## src/rtl/button_counter.sv

```systemverilog
// Up/down 4-bit counter driven by two debounced push-buttons, with a
// synchronous load and one-cycle step/wrap pulses.

module button_counter_debounce #(
    parameter int DEBOUNCE_CYCLES = 50000
) (
    input  logic clk,
    input  logic rst,
    input  logic i_btn,
    output logic o_press
);

    localparam int CW = $clog2(DEBOUNCE_CYCLES);
    localparam logic [CW-1:0] LAST = CW'(DEBOUNCE_CYCLES - 1);

    typedef enum logic [1:0] {
        RELEASED,
        PRESS_WAIT,
        PRESSED,
        RELEASE_WAIT
    } state_t;

    state_t        r_state;
    logic [CW-1:0] r_cnt;
    logic          r_sync1;
    logic          r_sync2;
    logic          w_level;
    logic          w_done;

    assign w_level = r_sync2;
    assign w_done  = (r_cnt == LAST);

    // Event is decoded from registered state so the count moves on the same
    // edge the FSM accepts the press; nothing here depends on i_btn directly.
    assign o_press = (r_state == PRESS_WAIT) && w_level && w_done;

    always_ff @(posedge clk) begin
        if (rst) begin
            r_sync1 <= 1'b0;
            r_sync2 <= 1'b0;
            r_state <= RELEASED;
            r_cnt   <= '0;
        end else begin
            r_sync1 <= i_btn;
            r_sync2 <= r_sync1;
            unique case (r_state)
                RELEASED: begin
                    if (w_level) begin
                        r_state <= PRESS_WAIT;
                        r_cnt   <= '0;
                    end
                end
                PRESS_WAIT: begin
                    if (!w_level) begin
                        r_state <= RELEASED;
                    end else if (w_done) begin
                        r_state <= PRESSED;
                    end else begin
                        r_cnt <= r_cnt + CW'(1);
                    end
                end
                PRESSED: begin
                    if (!w_level) begin
                        r_state <= RELEASE_WAIT;
                        r_cnt   <= '0;
                    end
                end
                RELEASE_WAIT: begin
                    if (w_level) begin
                        r_state <= PRESSED;
                    end else if (w_done) begin
                        r_state <= RELEASED;
                    end else begin
                        r_cnt <= r_cnt + CW'(1);
                    end
                end
            endcase
        end
    end

endmodule

module button_counter #(
    parameter int DEBOUNCE_CYCLES = 50000
) (
    input  logic       clk,
    input  logic       rst,
    input  logic       btn_up,
    input  logic       btn_down,
    input  logic       load,
    input  logic [3:0] load_val,
    output logic       A,
    output logic       B,
    output logic       C,
    output logic       D,
    output logic       step,
    output logic       wrap
);

    logic       w_up_ev;
    logic       w_dn_ev;
    logic [3:0] r_count;
    logic       r_step;
    logic       r_wrap;

    button_counter_debounce #(
        .DEBOUNCE_CYCLES(DEBOUNCE_CYCLES)
    ) u_deb_up (
        .clk    (clk),
        .rst    (rst),
        .i_btn  (btn_up),
        .o_press(w_up_ev)
    );

    button_counter_debounce #(
        .DEBOUNCE_CYCLES(DEBOUNCE_CYCLES)
    ) u_deb_dn (
        .clk    (clk),
        .rst    (rst),
        .i_btn  (btn_down),
        .o_press(w_dn_ev)
    );

    always_ff @(posedge clk) begin
        if (rst) begin
            r_count <= 4'd0;
            r_step  <= 1'b0;
            r_wrap  <= 1'b0;
        end else if (load) begin
            r_count <= load_val;
            r_step  <= 1'b0;
            r_wrap  <= 1'b0;
        end else if (w_up_ev && w_dn_ev) begin
            r_step <= 1'b0;
            r_wrap <= 1'b0;
        end else if (w_up_ev) begin
            r_count <= r_count + 4'd1;
            r_step  <= 1'b1;
            r_wrap  <= (r_count == 4'd15);
        end else if (w_dn_ev) begin
            r_count <= r_count - 4'd1;
            r_step  <= 1'b1;
            r_wrap  <= (r_count == 4'd0);
        end else begin
            r_step <= 1'b0;
            r_wrap <= 1'b0;
        end
    end

    assign {A, B, C, D} = r_count;
    assign step = r_step;
    assign wrap = r_wrap;

endmodule

```

## config.mk

```make
export PLATFORM = ihp-sg13g2
export DESIGN_NAME = button_counter
export DESIGN_NICKNAME = d
export VERILOG_FILES = /design/src/rtl/button_counter.sv
export SDC_FILE = /design/constraint.sdc
export NUM_CORES = 1
export LEC_CHECK = 0
export BUFFER_PORTS_ARGS = -buffer_cell sg13g2_buf_2
export CAP_MARGIN = 20
export CELL_PAD_IN_SITES_DETAIL_PLACEMENT = 0
export CELL_PAD_IN_SITES_GLOBAL_PLACEMENT = 2
export CORE_MARGIN = 18
export CORE_UTILIZATION = 45
export CTS_BUF_LIST = sg13g2_buf_4 sg13g2_buf_8
export DETAILED_ROUTE_END_ITERATION = 16
export PLACE_DENSITY = 0.9
export SLEW_MARGIN = 10
export SYNTH_ARGS = -nofsm -noshare
export SYNTH_HDL_FRONTEND = slang
export SYNTH_HIERARCHICAL = 1
export SYNTH_SLANG_ARGS = --single-unit
```

## constraint.sdc

```tcl
create_clock -name clk -period 3.1 [get_ports clk]
set_input_delay 0.62 -clock clk [delete_from_list [all_inputs] [get_ports clk]]
set_output_delay 0.62 -clock clk [all_outputs]
set_load 0.02 [all_outputs]
```

==> reports/metrics.csv, run 1 <==
metric,value,unit
Net Sw Power,158,uW
fillers,585,
DRT Wirelength,6900,um
Final WS setup,1210,ps
maximum clock rate,529,MHz
global-route wire length before repair,12000,um
Worst IR Drop VDD,2190,uV
CTS Hold Buffers Added,0,
Logic pwr share,3.6,%
DIE AREA,19000,um^2
startpoint types,flop,
Switching Fraction,14.6,%
Pleak,0.309,uW
Netlist cell types,33,
Buffers on Ports,14,
clk_skew,4.65,ps
Tot GR Track Use,5.37,%
DP Worst Slack,1210,ps
RSZ-0062 raised after global routing,false,
total setup buffers inserted after CTS,0,
Cell Rows,26,
hold crit path type,reg2reg,
Initial Utilization,47.0,%
synth warn,5,
status,"complete, no violations",
top-level port count,15,
Arrival @ worst endpoint,1980,ps
Reg power frac,74.6,%
max-fanout violation count,0,
initial antenna violation count,0,
post-layout util,52.4,%
DR pass1 iterations,4,
Setup TNS,0,ps
pin count of the biggest net entering global routing,9,
post-synthesis sequential area ratio,48.2,%
gr ovfl total,0,
"Area growth, synth to finish",11.5,%
die height,138,um
via/cell ratio,5.72,
crit path max fanout,7,
Root Buffer,buf_4,
Worst-path clk slew,50,ps
final hold vios,0,
Overall Power,1090,uW
worst-margin pin slew,409,ps
Cell Pwr Density,208,nW/um^2
Clock Tree Buf Depth,2,
syn_area_per_cell,16.2,um^2
initial drt markers,155,
minimum clock period,1890,ps
routability cong.,0.476,
Synth Instances,289,
ANT cells,0,
"Req. time, crit path",3190,ps
cts repair resizes,0,
Core ar.,9950,um^2
ANT nets after route,0,
Critical Path Sink Type,flop,
Die X,138,um
TAP cells,0,
Max transition margin,83.7,%
DPL Wire Length,5220,um
Tcrit/Tclk final,61.0,%
vias in the first global route,2124,
Yosys reg bits,46,
DR WL/cell,19.3,um
CTS tree,done,
# H-tree levels,3,
# DRC,0,
Max Cap Viol,0,
max-slew violations,0,
CP Class,reg2reg,
total CTS buffers,9,
Pint,928,uW
fin nets,367,
Post-Synthesis Cell Area,4680,um^2
Vias,2046,
final setup fails,0,
clk sinks,46,
Skew-Pair Late Insertion Delay,230,ps
share of layout cells above drive strength 1,8.38,%
Clock power frac,21.9,%
==> per-layer routing <==
metal	wire (um)	GRT usage, %
Metal3	2960	8.21
Metal5	0	0
Metal2	3890	14.0
Metal4	42	0
==> cells in the final DEF, fill, tap and decap left out, types with 17 or more instances in the layout <==
cell type / n
tiehi: 46
nand4_1: 22
dfrbpq_1: 46
nor2_1: 18
xnor2_1: 19
o21ai_1: 18
inv_1: 23
nand3_1: 17
==> worst max-delay path: stages (launching register included) <==
cell	delay, ps
dfrbpq_1	240
nor4_1	220
nor2b_1	180
nand4_1	200
nor3_1	380
nor2b_2	210
and3_2	170
nand2b_2	40
a221oi_1	110
==> sequential cells by signal, indices dropped and copies added (netlist names) <==
name              flops
r_count               4
u_deb_dn/r_cnt       16
wrap                  1
u_deb_dn/r_state      2
u_deb_dn/r_sync1      1
u_deb_up/r_cnt       16
u_deb_up/r_sync2      1
step                  1
u_deb_dn/r_sync2      1
u_deb_up/r_sync1      1
u_deb_up/r_state      2
==> layout make-up <==
type                    count  area, um^2  area share, %
inverters                  21         114           2.19
flip-flops and latches     46        2250           43.2
repair buffers             27         221           4.24
clock inverters             2        10.9          0.209
clock buffers               9         131           2.51
tie cells                  46         334           6.40
multi-input cells         207        2150           41.2
==> cells by family after synthesis <==
kind of cell / count (synthesis) / synth area share, %
AOI/OAI and AO/OA: 36 / 7.60
xor gates and xnor gates: 22 / 6.83
buffers and inverters: 33 / 5.39
DFF: 46 / 48.2
muxes: 3 / 1.20
other: 3 / 0.465
and+or+nand+nor: 146 / 30.3
==> per-stage QoR <==
step,std cells,hold WS (ps),instance area [um^2]
2_1_floorplan,332,246,4990
3_3_place_gp,347,249,5070
3_5_place_dp,347,256,5070
4_1_cts,358,272,5210
5_1_grt,358,277,5210
6_report,358,267,5210
==> cell usage after synthesis <==
| library cell | number | area, um^2 |
|---|---|---|
| dfrbpq_1 | 46 | 2250 |
| nand4_1 | 22 | 240 |
| inv_1 | 21 | 114 |
| xnor2_1 | 19 | 276 |
| nor2_1 | 18 | 131 |
| o21ai_1 | 18 | 163 |
| nand3_1 | 17 | 154 |
| nor2b_1 | 14 | 127 |
| nor4_1 | 14 | 152 |
| nand2_1 | 13 | 94.3 |
| nand2b_1 | 13 | 118 |
| nor3_1 | 13 | 118 |
| a21oi_1 | 12 | 109 |
| buf_1 | 6 | 43.5 |
| or3_1 | 6 | 76.2 |
| a221oi_1 | 5 | 72.6 |
| nand3b_1 | 5 | 63.5 |
| or4_1 | 3 | 43.5 |
| tiehi | 3 | 21.8 |
| xor2_1 | 3 | 43.5 |
| buf_2 | 2 | 18.1 |
| buf_4 | 2 | 29.0 |
| buf_8 | 2 | 47.2 |
| mux2_1 | 2 | 36.3 |
| or4_2 | 2 | 32.7 |
| a22oi_1 | 1 | 10.8 |
| and2_1 | 1 | 9.07 |
| and3_2 | 1 | 12.7 |
| mux2_2 | 1 | 20.0 |
| nand2b_2 | 1 | 14.5 |
| nor2_2 | 1 | 10.9 |
| nor2b_2 | 1 | 12.7 |
| or2_1 | 1 | 9.07 |
==> path summary, 6_finish.rpt <==
kind	from	endpoint	slack, ps	cells past startpoint
hold / removal	u_deb_up/r_sync1	u_deb_up/r_sync2	270	1
setup / recovery	u_deb_dn/r_cnt[11]	wrap	1210	8
hold reg to reg	u_deb_up/r_sync1	u_deb_up/r_sync2	270	1
setup reg to reg	u_deb_dn/r_cnt[11]	wrap	1210	8
==> power groups by stage <==
stage,combinational [uW],sequential [uW],clock [uW]
2_1_floorplan,24.7,822,0
6_report,38.6,810,237
3_3_place_gp,38.1,821,0
4_1_cts,38.3,810,248
3_5_place_dp,38.2,821,0
5_1_grt,44.2,809,272
(Power assumes the default switching activity.)
==> run 2: changes to the inputs <==
--- a/config.mk
+++ b/config.mk
@@ -5,15 +5,16 @@
 export SDC_FILE = /design/constraint.sdc
 export NUM_CORES = 1
 export LEC_CHECK = 0
+export ABC_AREA = 1
 export BUFFER_PORTS_ARGS = -buffer_cell sg13g2_buf_2
 export CAP_MARGIN = 20
 export CELL_PAD_IN_SITES_DETAIL_PLACEMENT = 0
 export CELL_PAD_IN_SITES_GLOBAL_PLACEMENT = 2
 export CORE_MARGIN = 18
-export CORE_UTILIZATION = 45
+export CORE_UTILIZATION = 40
 export CTS_BUF_LIST = sg13g2_buf_4 sg13g2_buf_8
 export DETAILED_ROUTE_END_ITERATION = 16
-export PLACE_DENSITY = 0.9
+export PLACE_DENSITY = 0.84
 export SLEW_MARGIN = 10
 export SYNTH_ARGS = -nofsm -noshare
 export SYNTH_HDL_FRONTEND = slang
==> constraint.sdc (replaced) <==
create_clock -name clk -period 2 [get_ports clk]
set_input_delay 0.4 -clock clk [delete_from_list [all_inputs] [get_ports clk]]
set_output_delay 0.4 -clock clk [all_outputs]
set_load 0.02 [all_outputs]
==> run 2 against run 1 <==
Effect of this change: die area increased by 1.8%; total power up 56%; non-clock buffer count decreased by 8; hold slack lost 4.6 ps; critical path depth increased by 6.
==> reports/metrics.csv, run 2 <==
metric,value,unit
max-slew violations,0,
Arrival @ worst endpoint,1720,ps
routability cong.,0.451,
Vias,1803,
gr ovfl total,0,
final hold vios,0,
pin count of the biggest net entering global routing,9,
Worst IR Drop VDD,2100,uV
Tcrit/Tclk final,79.9,%
status,"complete, no violations",
syn_area_per_cell,14.8,um^2
Pint,1440,uW
Yosys reg bits,46,
ANT cells,0,
WP buf/inv,2,
WHS,263,ps
Net Sw Power,250,uW
crit path max fanout,6,
clk sinks,46,
initial antenna violation count,0,
crit-path leading delay family,simple AND/OR/NAND/NOR gates,
Cell Rows,27,
# H-tree levels,3,
Buffers on Ports,14,
routed wire length on Metal3,2480,um
Tot GR Track Use,4.55,%
CTS Hold Buffers Added,0,
Synth Instances,288,
Synth area leader,dfrbpq_1,
most common cell type on the critical path,nand2_1,
Netlist cell types,24,
max incr delay on CP,210,ps
Switching Fraction,14.7,%
Yosys top cell area share,52.9,%
Post-Synthesis Cell Area,4260,um^2
Overall Power,1690,uW
TAP cells,0,
"Area growth, synth to finish",14.1,%
DPL Wire Length,4600,um
RSZ-0062 raised after global routing,false,
max-fanout violation count,0,
Logic pwr share,3.9,%
die height,139,um
fin nets,368,
Die X,139,um
cts repair resizes,0,
Root Buffer,buf_4,
startpoint types,flop,
share of layout cells above drive strength 1,12.3,%
vias in the first global route,1900,
top-level port count,15,
synth warn,5,
total CTS buffers,9,
maximum clock rate,626,MHz
CP Class,reg2reg,
Final WS setup,402,ps
most frequent cells in the layout,"48 x nor2_1, 46 x dfrbpq_1, 46 x tiehi, 41 x inv_1, 35 x nand2_1",
ANT nets after route,0,
Reg power frac,74.4,%
DP Worst Slack,388,ps
Clock power frac,21.7,%
CP Cell Sequence,"nand2_2, nor2_2, nor2b_1, nand2_1, nor3_1, buf_1, inv_2, nor2b_1, nor2b_1, nand2_1, nand2_1, nand2_1, nand3_1, nand2b_1",
Metal4 wire len,48,um
"commonest non-fill, non-tap cell in the layout",nor2_1,
CP max-delay cell,dfrbpq_1,
DR pass1 iterations,4,
DIE AREA,19400,um^2
Max transition margin,90.8,%
# DRC,0,
Clock Tree Buf Depth,2,
DRT Wirelength,5950,um
minimum clock period,1600,ps
Core ar.,10500,um^2
Critical Path Sink Type,flop,
hold crit path type,reg2reg,
"Req. time, crit path",2120,ps
final setup fails,0,
Post-synth top flop,dfrbpq_1,
wire length on Metal2,3410,um
Worst-path clk slew,50,ps
biggest regs,"u_deb_dn/r_cnt x16, u_deb_up/r_cnt x16, r_count x4",
via/cell ratio,5.02,
Cell Pwr Density,348,nW/um^2
clk_skew,5.33,ps
initial drt markers,85,
Skew-Pair Late Insertion Delay,230,ps
worst-margin pin slew,232,ps
Synth area leaders,"dfrbpq_1 53%, nor2_1 8.2%, nor3_1 6.6%",
total setup buffers inserted after CTS,0,
Max Cap Viol,0,
most frequent cell after synthesis,nor2_1,
Pleak,0.359,uW
Initial Utilization,40.7,%
most common library cells after synthesis,"48 x nor2_1, 46 x dfrbpq_1, 39 x inv_1, 35 x nand2_1, 31 x nor3_1",
global-route wire length before repair,10200,um
DR WL/cell,16.6,um
post-synthesis sequential area ratio,52.9,%
CTS tree,done,
Setup TNS,0,ps
-- run 2: metrics by stage --
step / instances / instance area, um^2 / util (%)
detailed placement: 348 / 4720 / 45.1
CTS: 359 / 4860 / 46.4
global placement: 348 / 4720 / 45.1
floorplan: 331 / 4570 / -
global route: 359 / 4860 / 46.4
finish: 359 / 4860 / 46.4
-- run 2: worst register-to-register path: cells and delay by family, from the launching register on --
| kind | cells | stage delay, ps |
|---|---|---|
| and+or+nand+nor | 12 | 1050 |
| buffers and inverters | 2 | 250 |
| DFF | 1 | 210 |
-- run 2: cell type report --
class / instances / area, um^2
fill: 656 / 5620
sequential: 46 / 2250
multi-input combinational: 197 / 1750
tie: 46 / 334
inverter: 40 / 220
timing repair buffer: 19 / 163
clock buffer: 9 / 131
clock inverter: 2 / 10.9
-- run 2: power by group through the flow --
stage	registers (uW)	logic, uW	clock network [uW]
after CTS	1260	65.7	392
after detailed placement	1280	65.4	0
after floorplan	1280	41.6	0
after global placement	1280	65.5	0
final	1260	65.9	368
after global routing	1260	75.6	426
-- run 2: final timing paths --
kind / from / slack [ps] / cells after the start / to
worst max-delay path: u_deb_up/r_cnt[1] / 400 / 14 / r_count[3]
worst min-delay path: u_deb_dn/r_sync1 / 260 / 1 / u_deb_dn/r_sync2
worst max register to register: u_deb_up/r_cnt[1] / 400 / 14 / r_count[3]
worst min register to register: u_deb_dn/r_sync1 / 260 / 1 / u_deb_dn/r_sync2
-- run 2: cells by family after synthesis --
family                 share of synthesized area, %
other                                         0.511
AND/OR/NAND/NOR                                34.6
flip-flops                                     52.9
XOR/XNOR                                       1.70
AO/OA/AOI/OAI                                  4.81
buffers and inverters                          5.49
-- run 2: routing by layer --
metal   global-route usage, %  vias up  share of wire [%]
Metal5                      0        -                  0
Metal4                      0        0               0.81
Metal3                   7.02        8                 42
Metal2                   11.8      744                 57
Metal1                      -     1051                  -
==> run 3: changes to the inputs <==
==> constraint.sdc (replaced) <==
create_clock -name clk -period 1.5 [get_ports clk]
set_input_delay 0.3 -clock clk [delete_from_list [all_inputs] [get_ports clk]]
set_output_delay 0.3 -clock clk [all_outputs]
set_load 0.02 [all_outputs]
==> run 3 against run 2 <==
Effect of this change: sequential power increased by 33%; sequential cell count unchanged; register-to-register slack got worse by 280 ps; global-route usage increased by 0.25 points; core utilization increased by 2.1 points; combinational power increased by 36%; cell area increased by 4.4%; total power increased by 34%; setup slack got worse by 280 ps; critical path depth decreased by 3; highest routed layer unchanged; die area unchanged.
==> reports/metrics.csv, run 3 (same netlist as run 2, synthesis figures left out) <==
metric,value,unit
Reg area,2270,um^2
Setup TNS,0,ps
CP Class,reg2reg,
Cell Pwr Density,447,nW/um^2
DR WL/cell,16.5,um
max-slew violations,0,
Core ar.,10500,um^2
ANT cells,0,
DP Worst Slack,80.6,ps
# DRC,0,
Initial Utilization,40.7,%
total CTS buffers,9,
top-level port count,15,
startpoint types,flop,
Pint,1930,uW
crit path max fanout,4,
Tot GR Track Use,4.80,%
Tcrit/Tclk final,91.9,%
share of layout cells above drive strength 1,17.1,%
CTS tree,done,
most frequent cells in the layout,"47 x nor2_1, 46 x tiehi, 39 x inv_1, 39 x dfrbpq_1, 32 x nand2_1",
Clock Tree Buf Depth,2,
Buffers on Ports,14,
biggest regs,"u_deb_dn/r_cnt x16, u_deb_up/r_cnt x16, r_count x4",
routability cong.,0.454,
Vias,1903,
minimum clock period,1380,ps
TAP cells,0,
global-route wire length before repair,10600,um
Skew-Pair Late Insertion Delay,230,ps
CTS Hold Buffers Added,0,
initial antenna violation count,0,
post-layout util,48.5,%
DR pass1 iterations,4,
Pleak,0.348,uW
Multi-input gate area,1790,um^2
Die X,139,um
Net Sw Power,341,uW
Clock power frac,22.0,%
Worst IR Drop VDD,3690,uV
Reg power frac,74.1,%
pin count of the biggest net entering global routing,9,
DIE AREA,19400,um^2
vias in the first global route,1948,
hold crit path type,in2reg,
worst-margin pin slew,202,ps
ANT nets after route,0,
Switching Fraction,15.0,%
clk_skew,5.97,ps
Max transition margin,91.9,%
clk sinks,46,
via/cell ratio,5.01,
# H-tree levels,3,
max-fanout violation count,0,
fillers,653,
final setup fails,0,
"Area growth, synth to finish",19.2,%
Root Buffer,buf_4,
DPL Wire Length,4750,um
"commonest non-fill, non-tap cell in the layout",nor2_1,
Logic pwr share,3.9,%
Cell Rows,27,
"reg-to-reg slack, setup",120,ps
DRT Wirelength,6250,um
gr ovfl total,0,
fin nets,389,
Worst-path clk slew,40,ps
die height,139,um
"Req. time, crit path",1610,ps
Arrival @ worst endpoint,1490,ps
maximum clock rate,725,MHz
status,"complete, no violations",
initial drt markers,86,
Max Cap Viol,0,
final hold vios,0,
Critical Path Sink Type,flop,
Final WS setup,121,ps
-- run 3: critical path, cell delays in order, from the launching register on --
cell and delay (ps):
dfrbpq_1 230, nor2_1 50, nand3_1 40, nor2b_1 50
nand2_2 50, buf_2 90, nand4_1 200, nor3_2 200
nand4_1 190, nand2_1 70, nand2_1 50, nor2b_1 50
-- run 3: final timing paths --
| kind | from | to | cells past startpoint |
|---|---|---|---|
| setup / recovery | u_deb_dn/r_cnt[12] | u_deb_dn/r_cnt[15] | 11 |
| hold / removal | btn_up | u_deb_up/r_sync1 | 2 |
| setup reg to reg | u_deb_dn/r_cnt[12] | u_deb_dn/r_cnt[15] | 11 |
| hold reg to reg | u_deb_up/r_sync1 | u_deb_up/r_sync2 | 1 |
-- run 3: metrics by stage --
stage / area (um^2) / total power [uW] / cells / hold slack [ps]
2_1_floorplan: 4570 / 1760 / 331 / 243
3_3_place_gp: 4800 / 1790 / 358 / 249
3_5_place_dp: 4800 / 1790 / 358 / 248
4_1_cts: 4940 / 2290 / 369 / 201
5_1_grt: 5080 / 2360 / 380 / 187
6_report: 5080 / 2270 / 380 / 215
-- run 3: cell type report --
class / instances / area share (%)
tie cells: 46 / 6.57
repair buffers: 40 / 6.36
flip-flops and latches: 46 / 44.6
multi-input cells: 197 / 35.3
clock buffers: 9 / 2.57
inverters: 40 / 4.39
clock inverters: 2 / 0.214
-- run 3: metal layers --
metal	up-vias	global-route usage [%]	wire length [um]
Metal2	789	12.1	3490
Metal3	17	7.65	2690
Metal1	1097	-	-
Metal4	0	0	73
Metal5	-	0	0
-- run 3: power groups by stage --
stage	Clock, uW	Sequential, uW	Combinational (uW)
finish	498	1680	89.6
detailed placement	0	1700	88.0
floorplan	0	1700	55.5
global placement	0	1700	88.4
CTS	526	1680	88.4
global route	574	1680	104
-- run 3: what timing repair did --
| item | CTS | global route |
|---|---|---|
| setup endpoints to repair | 0 | 5 |
| setup buffers | 0 | 11 |
| resized for setup | 0 | 20 |
